File: src/rtl/uart_rx_if.sv
// Serial-receive handshake bundle: line input, consumer acknowledge and
// the received-byte/status outputs.
interface uart_rx_if;
    logic       rx;
    logic       read;
    logic [7:0] data_out;
    logic       data_ready;
    logic       receiving;
    logic       frame_err;
    logic       overrun;

    modport slave (
        input  rx,
        input  read,
        output data_out,
        output data_ready,
        output receiving,
        output frame_err,
        output overrun
    );

    modport master (
        output rx,
        output read,
        input  data_out,
        input  data_ready,
        input  receiving,
        input  frame_err,
        input  overrun
    );
endinterface

File: src/rtl/uart_rx.sv
// 8N1 UART receiver: mid-bit sampling from a half-period start qualification,
// single-entry holding register with overrun and framing-error reporting.
module uart_rx #(
    parameter int CLOCK_RATE   = 25175000,
    parameter int BAUD_RATE    = 9600,
    parameter int COUNTER_SIZE = 12
) (
    input logic     clk,
    input logic     rst_n,
    uart_rx_if.slave bus
);

    localparam int COUNTER_MAX_I = CLOCK_RATE / BAUD_RATE - 1;
    localparam logic [COUNTER_SIZE-1:0] COUNTER_MAX = COUNTER_SIZE'(COUNTER_MAX_I);
    localparam logic [COUNTER_SIZE-1:0] HALF_MAX    = COUNTER_SIZE'(COUNTER_MAX_I / 2);
    localparam logic [COUNTER_SIZE-1:0] COUNTER_ONE = COUNTER_SIZE'(1);

    localparam logic [2:0] IDLE      = 3'd0;
    localparam logic [2:0] START     = 3'd1;
    localparam logic [2:0] DATA      = 3'd2;
    localparam logic [2:0] STOP      = 3'd3;
    localparam logic [2:0] WAIT_HIGH = 3'd4;

    logic [2:0]              state;
    logic [COUNTER_SIZE-1:0] counter;
    logic [2:0]              bit_count;
    logic [7:0]              shift_reg;
    logic                    rx_meta;
    logic                    rx_sync;
    logic [7:0]              data_out_q;
    logic                    data_ready_q;
    logic                    receiving_q;
    logic                    frame_err_q;
    logic                    overrun_q;
    logic                    complete;

    assign bus.data_out   = data_out_q;
    assign bus.data_ready = data_ready_q;
    assign bus.receiving  = receiving_q;
    assign bus.frame_err  = frame_err_q;
    assign bus.overrun    = overrun_q;

    // Good stop bit sampled this cycle.
    assign complete = (state == STOP) && (counter == COUNTER_MAX) && rx_sync;

    always_ff @(posedge clk or negedge rst_n) begin
        if (!rst_n) begin
            rx_meta <= 1'b1;
            rx_sync <= 1'b1;
        end else begin
            rx_meta <= bus.rx;
            rx_sync <= rx_meta;
        end
    end

    always_ff @(posedge clk or negedge rst_n) begin
        if (!rst_n) begin
            state       <= IDLE;
            counter     <= '0;
            bit_count   <= '0;
            shift_reg   <= '0;
            data_out_q  <= '0;
            receiving_q <= 1'b0;
            frame_err_q <= 1'b0;
        end else begin
            frame_err_q <= 1'b0;
            case (state)
                IDLE: begin
                    if (!rx_sync) begin
                        state       <= START;
                        counter     <= '0;
                        receiving_q <= 1'b1;
                    end
                end
                START: begin
                    if (counter == HALF_MAX) begin
                        counter <= '0;
                        if (!rx_sync) begin
                            state     <= DATA;
                            bit_count <= '0;
                        end else begin
                            state       <= IDLE;
                            receiving_q <= 1'b0;
                        end
                    end else begin
                        counter <= counter + COUNTER_ONE;
                    end
                end
                DATA: begin
                    if (counter == COUNTER_MAX) begin
                        counter   <= '0;
                        shift_reg <= {rx_sync, shift_reg[7:1]};
                        bit_count <= bit_count + 3'd1;
                        if (bit_count == 3'd7) begin
                            state <= STOP;
                        end
                    end else begin
                        counter <= counter + COUNTER_ONE;
                    end
                end
                STOP: begin
                    if (counter == COUNTER_MAX) begin
                        counter <= '0;
                        if (rx_sync) begin
                            data_out_q  <= shift_reg;
                            receiving_q <= 1'b0;
                            state       <= IDLE;
                        end else begin
                            frame_err_q <= 1'b1;
                            state       <= WAIT_HIGH;
                        end
                    end else begin
                        counter <= counter + COUNTER_ONE;
                    end
                end
                WAIT_HIGH: begin
                    // A held-low line is a break, not a new start bit.
                    if (rx_sync) begin
                        state       <= IDLE;
                        receiving_q <= 1'b0;
                    end
                end
                default: begin
                    state       <= IDLE;
                    counter     <= '0;
                    receiving_q <= 1'b0;
                end
            endcase
        end
    end

    // A read coinciding with completion consumes the old byte, so no overrun.
    always_ff @(posedge clk or negedge rst_n) begin
        if (!rst_n) begin
            data_ready_q <= 1'b0;
            overrun_q    <= 1'b0;
        end else if (complete) begin
            data_ready_q <= 1'b1;
            overrun_q    <= bus.read ? 1'b0 : (overrun_q | data_ready_q);
        end else if (bus.read) begin
            data_ready_q <= 1'b0;
            overrun_q    <= 1'b0;
        end
    end

endmodule

File: src/flat_wrapper.sv
// flat-port wrapper written by rule: the top's interface ports become plain ports
module uart_rx_flat 
#(
    parameter int CLOCK_RATE   = 25175000,
    parameter int BAUD_RATE    = 9600,
    parameter int COUNTER_SIZE = 12
)
  (clk, rst_n, bus_rx, bus_read, bus_data_out, bus_data_ready, bus_receiving, bus_frame_err, bus_overrun);
  uart_rx_if bus_i ();
  input logic clk;
  input logic rst_n;
  input wire logic [$bits(bus_i.rx)-1:0] bus_rx;
  input wire logic [$bits(bus_i.read)-1:0] bus_read;
  output wire logic [$bits(bus_i.data_out)-1:0] bus_data_out;
  output wire logic [$bits(bus_i.data_ready)-1:0] bus_data_ready;
  output wire logic [$bits(bus_i.receiving)-1:0] bus_receiving;
  output wire logic [$bits(bus_i.frame_err)-1:0] bus_frame_err;
  output wire logic [$bits(bus_i.overrun)-1:0] bus_overrun;
  assign bus_i.rx = bus_rx;
  assign bus_i.read = bus_read;
  assign bus_data_out = bus_i.data_out;
  assign bus_data_ready = bus_i.data_ready;
  assign bus_receiving = bus_i.receiving;
  assign bus_frame_err = bus_i.frame_err;
  assign bus_overrun = bus_i.overrun;
  uart_rx #(.CLOCK_RATE(CLOCK_RATE), .BAUD_RATE(BAUD_RATE), .COUNTER_SIZE(COUNTER_SIZE)) u_core (.clk(clk), .rst_n(rst_n), .bus(bus_i));
endmodule
File: config.mk
export PLATFORM = asap7
export DESIGN_NAME = uart_rx_flat
export DESIGN_NICKNAME = d
export VERILOG_FILES = /design/src/rtl/uart_rx_if.sv /design/src/rtl/uart_rx.sv /design/src/flat_wrapper.sv
export SDC_FILE = /design/constraint.sdc
export NUM_CORES = 1
export LEC_CHECK = 0
export ABC_AREA = 0
export BUFFER_PORTS_ARGS = -buffer_cell BUFx2_ASAP7_75t_R
export CAP_MARGIN = 20
export CELL_PAD_IN_SITES_DETAIL_PLACEMENT = 1
export CELL_PAD_IN_SITES_GLOBAL_PLACEMENT = 1
export CORE_MARGIN = 1
export CORE_UTILIZATION = 49
export CORNER = WC
export DETAILED_ROUTE_END_ITERATION = 10
export PLACE_DENSITY_LB_ADDON = 0.1
export SLEW_MARGIN = 40
export SYNTH_ARGS = -nofsm -noshare
export SYNTH_HDL_FRONTEND = slang
export SYNTH_SLANG_ARGS = --single-unit
File: constraint.sdc
# times in ps, capacitances in fF
create_clock -name clk -period 1306 [get_ports clk]
set_clock_uncertainty 5 [all_clocks]
set_input_delay 326.5 -clock clk [delete_from_list [all_inputs] [get_ports clk]]
set_output_delay 326.5 -clock clk [all_outputs]
set_load 10 [all_outputs]
### Word level (Yosys, flattened, before mapping)

Index checks and enable logic that the tools add are counted.

| word-level totals | value |
|---|---|
| output and inout port bits | 12 |
| input bits | 4 |
| word-level logic and storage cells | 71 |
| flip-flop bits (word level) | 40 |

| cells by class | value |
|---|---|
| equality and inequality tests | 14 |
| muxes and demuxes | 29 |
| bitwise logic cells | 3 |
| reduce and logical (&&, ||, !) cells | 12 |
| add/sub/neg operators | 2 |

Operator list:

| cell | number |
|---|---|
| $pmux W12 S4 | 1 |
| $mux W12 | 3 |
| $mux W3 | 10 |
| $pmux W3 S5 | 1 |
| $add A12 B1 Y12 const B | 1 |
| $eq A12 B11 Y1 const B | 1 |
| $eq A12 B12 Y1 const B | 1 |
| $mux W1 | 11 |
| $ne A2 B1 Y1 const B | 4 |
| $reduce_and A4 Y1 | 2 |
| $eq A3 B2 Y1 const B | 2 |
| $eq A3 B3 Y1 const B | 2 |
| $ne A2 B2 Y1 const B | 3 |
| $pmux W3 S2 | 1 |
| $reduce_and A6 Y1 | 1 |
| $pmux W1 S5 | 1 |
| $reduce_and A2 Y1 | 2 |
| $reduce_bool A2 Y1 | 2 |
| $add A3 B1 Y3 const B | 1 |
| $eq A3 B1 Y1 const B | 1 |
| $logic_not A3 Y1 | 1 |
| $reduce_and A3 Y1 | 1 |
| $logic_and A1 B1 Y1 | 2 |
| $mux W2 | 1 |
| 3 further kinds | 4 |

### Longest topological paths before layout

Gate-level depths: netlist of run 1.

| logic depth | value |
|---|---|
| depth in word-level cells | 4 |
| mapped depth | 8 |
| gate-level depth less buffers | 6 |

### Worst setup path after synthesis of run 1

OpenSTA, ideal clock, no wires.

| path | value |
|---|---|
| path type | reg-to-output |
| start point | reg u_core.data_ready_q (netlist: u_core.bus.data_ready) |
| end point | out bus_data_ready |
| setup slack | 793.2 ps |
| path buffers | 0 |
| required time | 974.5 ps |
| cell stages (with the launch flop) | 2 |
| arrival time | 181.3 ps |
| cells stage by stage | DFFASRHQNx1 -> INVx1 |

RTL lines:

| what | line | source |
|---|---|---|
| start: declaration | uart_rx.sv:31 | `logic data_ready_q;` |
| start signal: assignment | uart_rx.sv:135 | `data_ready_q <= 1'b0;` |
| start signal: assignment | uart_rx.sv:138 | `data_ready_q <= 1'b1;` |
| start signal: assignment | uart_rx.sv:141 | `data_ready_q <= 1'b0;` |
| end: declaration | flat_wrapper.sv:15 | `output wire logic [$bits(bus_i.data_ready)-1:0] bus_data_ready;` |

No word-level cell between the ends.

### Worst setup path in the final report of run 1

| path | value |
|---|---|
| start point | reg u_core.data_ready_q (netlist: u_core.bus.data_ready) |
| end point | out bus_data_ready |

No word-level cell between the ends.

==> metrics.txt, run 1 <==
Placed Cells 320; placer congestion estimate 0.527; unrepaired setup endpoints after global routing no; P&R area growth vs syn 15.1%; Rel. slew slack 0.475; outcome finished, final reports clean; P per Cell Area 940 nW/um2; Initial Utilization 0.503; antenna-violating nets left 0; IO Port Bufs 15; Fin. Hold Viols 0; Worst setup SP type register; final wirelength 521 um; highest clock rate between 1.5 and 2 GHz; critical path required time 975 ps; Setup Fix Bufs, Post-CTS 0; leakage approximately 400 nW; Multi-input gate area approximately 14 um2; total CTS buffers 5; DPL Wire Length 398 um; Hold Buf Count CTS 0; CP arrival roughly 290 ps; setup violators final 0; initial drt markers 27; largest family of logic cells by synthesized area simple AND/OR/NAND/NOR gates; max layer used M5; max-capacitance violation count 0; Setup CP Type register to output pin; Antenna diodes 0; post-CTS sizing 0; Placed Area 35.3 um2; Clock Sinks 40; DRC errors left 0; shortest period the worst path allows 618 ps; crit end category output pin; Syn Inst Count 212; post-synth design cell area between 30 and 40 um2; Reg clk slew, reported paths approximately 63 ps; adder-cell share of the synthesized area 0; first-pass GRT wire length 904 um; core area 62.2 um2; DRT Pass-1 Iters 3; CTS tree done; Total GRT Usage 0.0693; via count of the first global-routing pass 1936; Worst Tran Pin Value 168 ps; Final Net Count 273; htree depth 2; Yosys reg bits 40; CTS root buffer BUFx2; max reg flops 12; final core occ 0.580; share of layout cells above drive strength 1 0.222; Worst-Skew Late Latency between 80 and 90 ps; total power around 0.034 mW; routed wl M4 31 um; most frequent cells in the layout 40 x DFFASRHQNx1, 40 x TIEHIx1, 30 x INVx1; # IOs 16; max-slew violation count 0; grt total ovfl 0; Mapped Avg Cell Area around 0.15 um2; cell row count 29; Vias 2078; register area 15.2 um2; CP max FO 3; Die W 9.99 um; Post-Layout Inst Area ~36 um2; xor/xnor cell area share of the yosys netlist 0.0210; pin count of the biggest net entering global routing 37; post-synthesis simple-gate area fraction 0.256; total die area roughly 100 um2; register area share after synthesis 0.485; setup_tns 0 ps; period utilization 0.473; M3 wire length 270 um; Routed wire per std cell 1.59 um; Hold Crit Class register to register; Non-Filler Instances 328; Die Y 9.99 um; DRT M2 WL 206 um; Longest Clk Path Bufs 2; worst IR drop on VDD 0.000393 V; Yosys Warn Count 1; average vias per placed instance approximately 6.3; # fillers 460; post-synthesis compound-gate area fraction 0.171; Yosys cell types 32
==> worst max-delay path, stage by stage, from the launching register on <==
cell and delay (ps):
DFFASRHQNx1 121, INVx1 22, BUFx2 60
==> kinds of logic after synthesis <==
group	count (synthesis)
xor+xnor	4
flops	40
other cells	1
simple gates	85
compound gates	45
buf+inv	37
==> report_power, final <==
| part | internal, mW | total [mW] | switching [mW] | leakage (nW) |
|---|---|---|---|---|
| logic | 0.000241 | 0.00189 | 0.00135 | 305 |
| registers | 0.0165 | 0.0167 | 0.0000880 | 78.4 |
| clock network | 0.00574 | 0.0153 | 0.00958 | 10.8 |
==> metal layers <==
layer	vias to the layer above	GRT usage
M3	75	0.137
M4	17	0.0189
M7	-	0
M1	798	-
M2	1188	0.161
M6	0	0
M5	0	0.0206
==> stage by stage <==
stage / worst slack (ps) / hold WS (ps)
finish: 688 / 63.1
global route: 677 / 65.7
CTS: 688 / 64.2
detailed placement: 775 / 65.9
global placement: 774 / 62.5
floorplan: 793 / 62.2
==> cell usage after synthesis <==
library cell	number	area, um2
AND5x1	1	0.117
OR3x1	10	0.875
AOI21x1	13	1.52
OA31x2	2	0.437
NAND2x1	15	1.31
OR4x1	7	0.714
AND4x1	6	0.612
AO32x1	1	0.117
OR5x2	1	0.131
NOR3x1	1	0.160
TIEHIx1	1	0.0437
OR2x4	1	0.117
AO31x2	3	0.700
OA21x2	12	1.22
OAI21x1	3	0.350
BUFx6f	3	0.437
XNOR2x1	1	0.175
XNOR2x2	3	0.481
INVx1	30	1.31
OR2x2	3	0.262
NAND2x2	1	0.146
AO21x1	10	0.875
DFFASRHQNx1	40	15.2
AND2x4	1	0.146
AND2x2	5	0.437
AND3x1	23	2.01
AND3x2	1	0.102
NOR2x1	6	0.525
OR5x1	2	0.233
OR4x2	1	0.117
BUFx2	4	0.292
OAI22x1	1	0.146
==> final cells by class <==
class,instances,area share
Sequential cell,40,0.421
Multi-Input combinational cell,134,0.390
Tie cell,40,0.0486
Tap cell,58,0.0469
Timing Repair Buffer,18,0.0376
Inverter,30,0.0364
Clock buffer,6,0.0150
Clock inverter,2,0.00486
==> final timing paths <==
path	start	endpoint	slack, ps	cells after the start
worst max-delay path	u_core.bus.data_ready$_DFFE_PN0P_	bus_data_ready	688	2
worst min-delay path	u_core.rx_meta$_DFF_PN1_	u_core.rx_sync$_DFF_PN1_	63	1
worst max register to register	u_core.state[0]$_DFFE_PN0P_	u_core.counter[8]$_DFFE_PN0P_	768	6
worst min register to register	u_core.rx_meta$_DFF_PN1_	u_core.rx_sync$_DFF_PN1_	63	1
max in group asynchronous	rst_n	u_core.rx_sync$_DFF_PN1_	916	2
min in group asynchronous	rst_n	u_core.bus.data_out[6]$_DFFE_PN0P_	218	1
(Power assumes the default switching activity.)
==> run 2, diff against run 1 <==
Clock period 1306 ps to 640 ps, I/O delays scaled along.
==> metrics.txt, run 2 (synthesis results as in run 1) <==
period utilization 0.840; Total GRT Usage 0.0712; cell row count 29; total CTS buffers 5; CP arrival ~590 ps; DRT Pass-1 Iters 2; DRC errors left 0; GRT M4 Usage 0.0197; post-CTS sizing 0; global routing usage on M3 0.150; P&R area growth vs syn 15.1%; critical path required time 692 ps; Worst Tran Pin Value ~140 ps; flop2flop setup slack 102 ps; crit end category register; max reg flops 12; setup_tns 0 ps; Setup Fix Bufs, Post-CTS 0; setup violators final 0; Longest Clk Path Bufs 2; Hold Slack 61.0 ps; max-slew violation count 0; Seq pwr share 0.507; Die W 9.99 um; P per Cell Area around 1900 nW/um2; worst IR drop on VDD slightly below 0.0006 V; reg2reg end u_core.counter[8]$_DFFE_PN0P_; # fillers 449; Worst setup SP type register; GR Util M2 0.158; Final Net Count 274; Worst-Skew Late Latency 83 ps; Multi-input gate area roughly 14 um2; highest clock rate 1.86 GHz; internal power 0.0427 mW; IO Port Bufs 15; initial drt markers 40; Clock Sinks 40; Worst R2R Start u_core.state[0]$_DFFE_PN0P_; hold_sp bus_rx; NetSw 0.0238 mW; Setup CP Type register to register; shortest period the worst path allows 538 ps; busiest grt layer M2; Comb power frac 0.053; pin count of the biggest net entering global routing 28; final wirelength 536 um; clock share of power 0.440; first-pass GRT wire length a little over 900 um; register area 15.2 um2; Placed Cells 321; total die area 99.8 um2; CTS root buffer BUFx2; Vias between 2000 and 2500; share of layout cells above drive strength 1 0.225; switching part of the total 0.356; antenna-violating nets left 0; Initial Utilization 0.503; max-capacitance violation count 0; via count of the first global-routing pass 1987; Hold Buf Count CTS 0; unrepaired setup endpoints after global routing no; Reg2Reg Depth 6; Rel. slew slack 0.552; placer congestion estimate 0.546; most frequent cells in the layout 40 x DFFASRHQNx1, 40 x TIEHIx1, 30 x INVx1; CP max FO 9; core area 62.2 um2; Non-Filler Instances 329; grt total ovfl 0; sink of the worst hold path u_core.rx_meta$_DFF_PN1_; htree depth 2; Hold Crit Class input pin to register; Antenna diodes 0; total power 0.0669 mW; average vias per placed instance 6.36; Reg clk slew, reported paths 63 ps; DPL Wire Length 416 um; Die Y around 10 um; leakage between 300 and 400 nW; # IOs 16; outcome finished, final reports clean; Routed wire per std cell 1.63 um; CTS tree done; Fin. Hold Viols 0; worst hold path cell count 1
-- run 2: final cells by class --
cell class,instances,share of cell area
flip-flops and latches,40,0.421
multi-input cells,134,0.390
clock inverters,3,0.00769
repair buffers,19,0.0397
inverters,30,0.0364
tie cells,40,0.0486
well taps,58,0.0469
clock buffers,5,0.0101
-- run 2: worst max-delay path by stage --
stage                     cells past startpoint                     startpoint                             end  slack, ps
after CTS                                     6    u_core.state[0]$_DFFE_PN0P_   u_core.counter[8]$_DFFE_PN0P_        104
after global placement                        6    u_core.state[0]$_DFFE_PN0P_   u_core.counter[8]$_DFFE_PN0P_        121
after global routing                          6    u_core.state[0]$_DFFE_PN0P_   u_core.counter[8]$_DFFE_PN0P_         87
after floorplan                               6  u_core.counter[0]$_DFFE_PN0P_  u_core.counter[11]$_DFFE_PN0P_        164
after detailed placement                      6    u_core.state[0]$_DFFE_PN0P_   u_core.counter[8]$_DFFE_PN0P_        115
final                                         6    u_core.state[0]$_DFFE_PN0P_   u_core.counter[8]$_DFFE_PN0P_        102
-- run 2: stage by stage --
step                cell area [um2]   util  worst slack [ps]
floorplan                      33.0      -               164
detailed placement             35.4  0.569               115
global route                   36.0  0.580              87.4
CTS                            36.0  0.579               104
finish                         36.0  0.580               102
global placement               35.2  0.566               121
-- run 2: worst max-delay path: stages, from the launching register on --
cell	delay, ps
DFFASRHQNx1	153
NAND2x2	51
AOI21x1	46
OR5x2	110
OR5x1	82
NAND2x1	20
AND3x2	44
-- run 2: routing by layer --
metal | vias up | part of all wire | routed length [um]
M7 | - | 0 | 0
M5 | 0 | 0.022 | 12
M1 | 800 | - | -
M2 | 1191 | 0.40 | 212
M3 | 83 | 0.52 | 280
M6 | 0 | 0 | 0
M4 | 18 | 0.056 | 30
-- run 2: power by group through the flow --
stage / logic [mW] / registers (mW) / clock network (mW)
after floorplan: 0.00195 / 0.0351 / 0
after global placement: 0.00345 / 0.0351 / 0
after detailed placement: 0.00348 / 0.0351 / 0
after CTS: 0.00348 / 0.0339 / 0.0301
after global routing: 0.00391 / 0.0339 / 0.0321
final: 0.00356 / 0.0339 / 0.0294
==> run 3, diff against run 2 <==
Clock period 640 ps to 550 ps, I/O delays scaled along.
==> metrics.txt, run 3 (synthesis results as in run 1) <==
Antenna diodes 0; Worst-Skew Late Latency 83 ps; routed wl M4 between 20 and 30 um; Initial Utilization 0.503; max-capacitance violation count 0; max-slew violation count 0; core area 62.2 um2; DRT M2 WL 215 um; Final Net Count 283; total CTS buffers 5; DRC errors left 0; pin count of the biggest net entering global routing 17; leakage 414 nW; M3 wire length a little over 300 um; Die W 9.99 um; Reg2Reg Depth 6; Routed wire per std cell between 1.5 and 2 um; most frequent cells in the layout 40 x DFFASRHQNx1, 40 x TIEHIx1, 30 x INVx1; Clock Sinks 40; period utilization 0.917; CP arrival 555 ps; Worst Tran Pin Value roughly 140 ps; P per Cell Area 2190 nW/um2; htree depth 2; Reg clk slew, reported paths 58 ps; max reg flops 12; grt total ovfl 0; number of cells on the critical path 6; worst IR drop on VDD 0.000650 V; IO Port Bufs 15; post-CTS sizing 0; Setup Fix Bufs, Post-CTS 0; CTS root buffer BUFx2; share of layout cells above drive strength 1 0.250; crit path cell chain OR4x1 -> OR4x1 -> OR4x2 -> OR3x1 -> XNOR2x1 -> AND2x4; via count of the first global-routing pass 2043; average vias per placed instance 6.25; P&R area growth vs syn 18.1%; Fin. Hold Viols 0; DPL Wire Length ~440 um; crit-path leading delay family simple AND/OR/NAND/NOR gates; unrepaired setup endpoints after global routing no; crit end category register; reg2reg end u_core.counter[11]$_DFFE_PN0P_; Total GRT Usage 0.0752; Setup CP Type register to register; Longest Clk Path Bufs 2; total power 0.0810 mW; flop2flop setup slack 45 ps; # IOs 16; Worst R2R Start u_core.counter[0]$_DFFE_PN0P_; final wirelength 562 um; CP max stage delay between 100 and 150 ps; CTS tree done; setup_tns 0 ps; CP max FO 8; Vias 2114; placer congestion estimate 0.552; Hold Crit Class input pin to asynchronous set/reset pin; highest clock rate 1.98 GHz; Hold Buf Count CTS 0; Rel. slew slack 0.565; # fillers 465; setup violators final 0; shortest period the worst path allows 505 ps; cell row count 29; Worst Setup EP u_core.counter[11]$_DFFE_PN0P_; outcome finished, final reports clean; critical path required time approximately 600 ps; DRT Pass-1 Iters 4; Worst Path Buf+Inv 0; Worst setup SP type register; crit-path most repeated cell OR4x1; total die area approximately 100 um2; first-pass GRT wire length 957 um; slowest cell on the critical path DFFASRHQNx1; Die Y 9.99 um; antenna-violating nets left 0; Critical path origin u_core.counter[0]$_DFFE_PN0P_; initial drt markers 18
run 3: layout make-up:
class | count | area, um2 | area share
sequential | 40 | 15.2 | 0.410
multi-input combinational | 134 | 14.0 | 0.380
timing repair buffer | 28 | 2.27 | 0.0616
tie | 40 | 1.75 | 0.0474
tap | 58 | 1.69 | 0.0458
inverter | 30 | 1.31 | 0.0355
clock buffer | 6 | 0.539 | 0.0146
clock inverter | 2 | 0.175 | 0.00474
run 3: where the power goes:
| group | switching [mW] | leakage [nW] | total, mW | internal, mW |
|---|---|---|---|---|
| Combinational | 0.00336 | 324 | 0.00480 | 0.00112 |
| Clock | 0.0231 | 10.8 | 0.0368 | 0.0136 |
| Sequential | 0.000223 | 78.4 | 0.0395 | 0.0392 |
run 3: per-layer routing:
layer | share of wire | up-vias | track usage
M7 | 0 | - | 0
M6 | 0 | 0 | 0
M5 | 0.027 | 0 | 0.0219
M4 | 0.050 | 18 | 0.0205
M3 | 0.54 | 69 | 0.159
M2 | 0.38 | 1209 | 0.163
M1 | - | 818 | -
run 3: worst min-delay path by stage:
stage	startpoint	endpoint
floorplan	u_core.rx_meta$_DFF_PN1_	u_core.rx_sync$_DFF_PN1_
global placement	u_core.rx_meta$_DFF_PN1_	u_core.rx_sync$_DFF_PN1_
detailed placement	u_core.rx_meta$_DFF_PN1_	u_core.rx_sync$_DFF_PN1_
CTS	rst_n	u_core.rx_meta$_DFF_PN1_
global route	rst_n	u_core.bus.data_ready$_DFFE_PN0P_
finish	rst_n	u_core.rx_meta$_DFF_PN1_
run 3: worst reg2reg max path, delay by kind of cell, from the launching register on:
kind	cells	stage delay [ps]
XOR/XNOR	1	24
flip-flops	1	136
AND/OR/NAND/NOR	5	315
run 3: through the flow:
| step | util | area (um2) | hold WS (ps) | std cells | setup slack (ps) |
|---|---|---|---|---|---|
| floorplan | - | 33.0 | 62.2 | 251 | 74.2 |
| global placement | 0.576 | 35.8 | 62.9 | 327 | 63.5 |
| detailed placement | 0.583 | 36.2 | 66.6 | 330 | 57.4 |
| CTS | 0.594 | 36.9 | 31.1 | 338 | 44.9 |
| global route | 0.594 | 36.9 | 23.8 | 338 | 34.2 |
| finish | 0.594 | 36.9 | 31.6 | 338 | 45.4 |
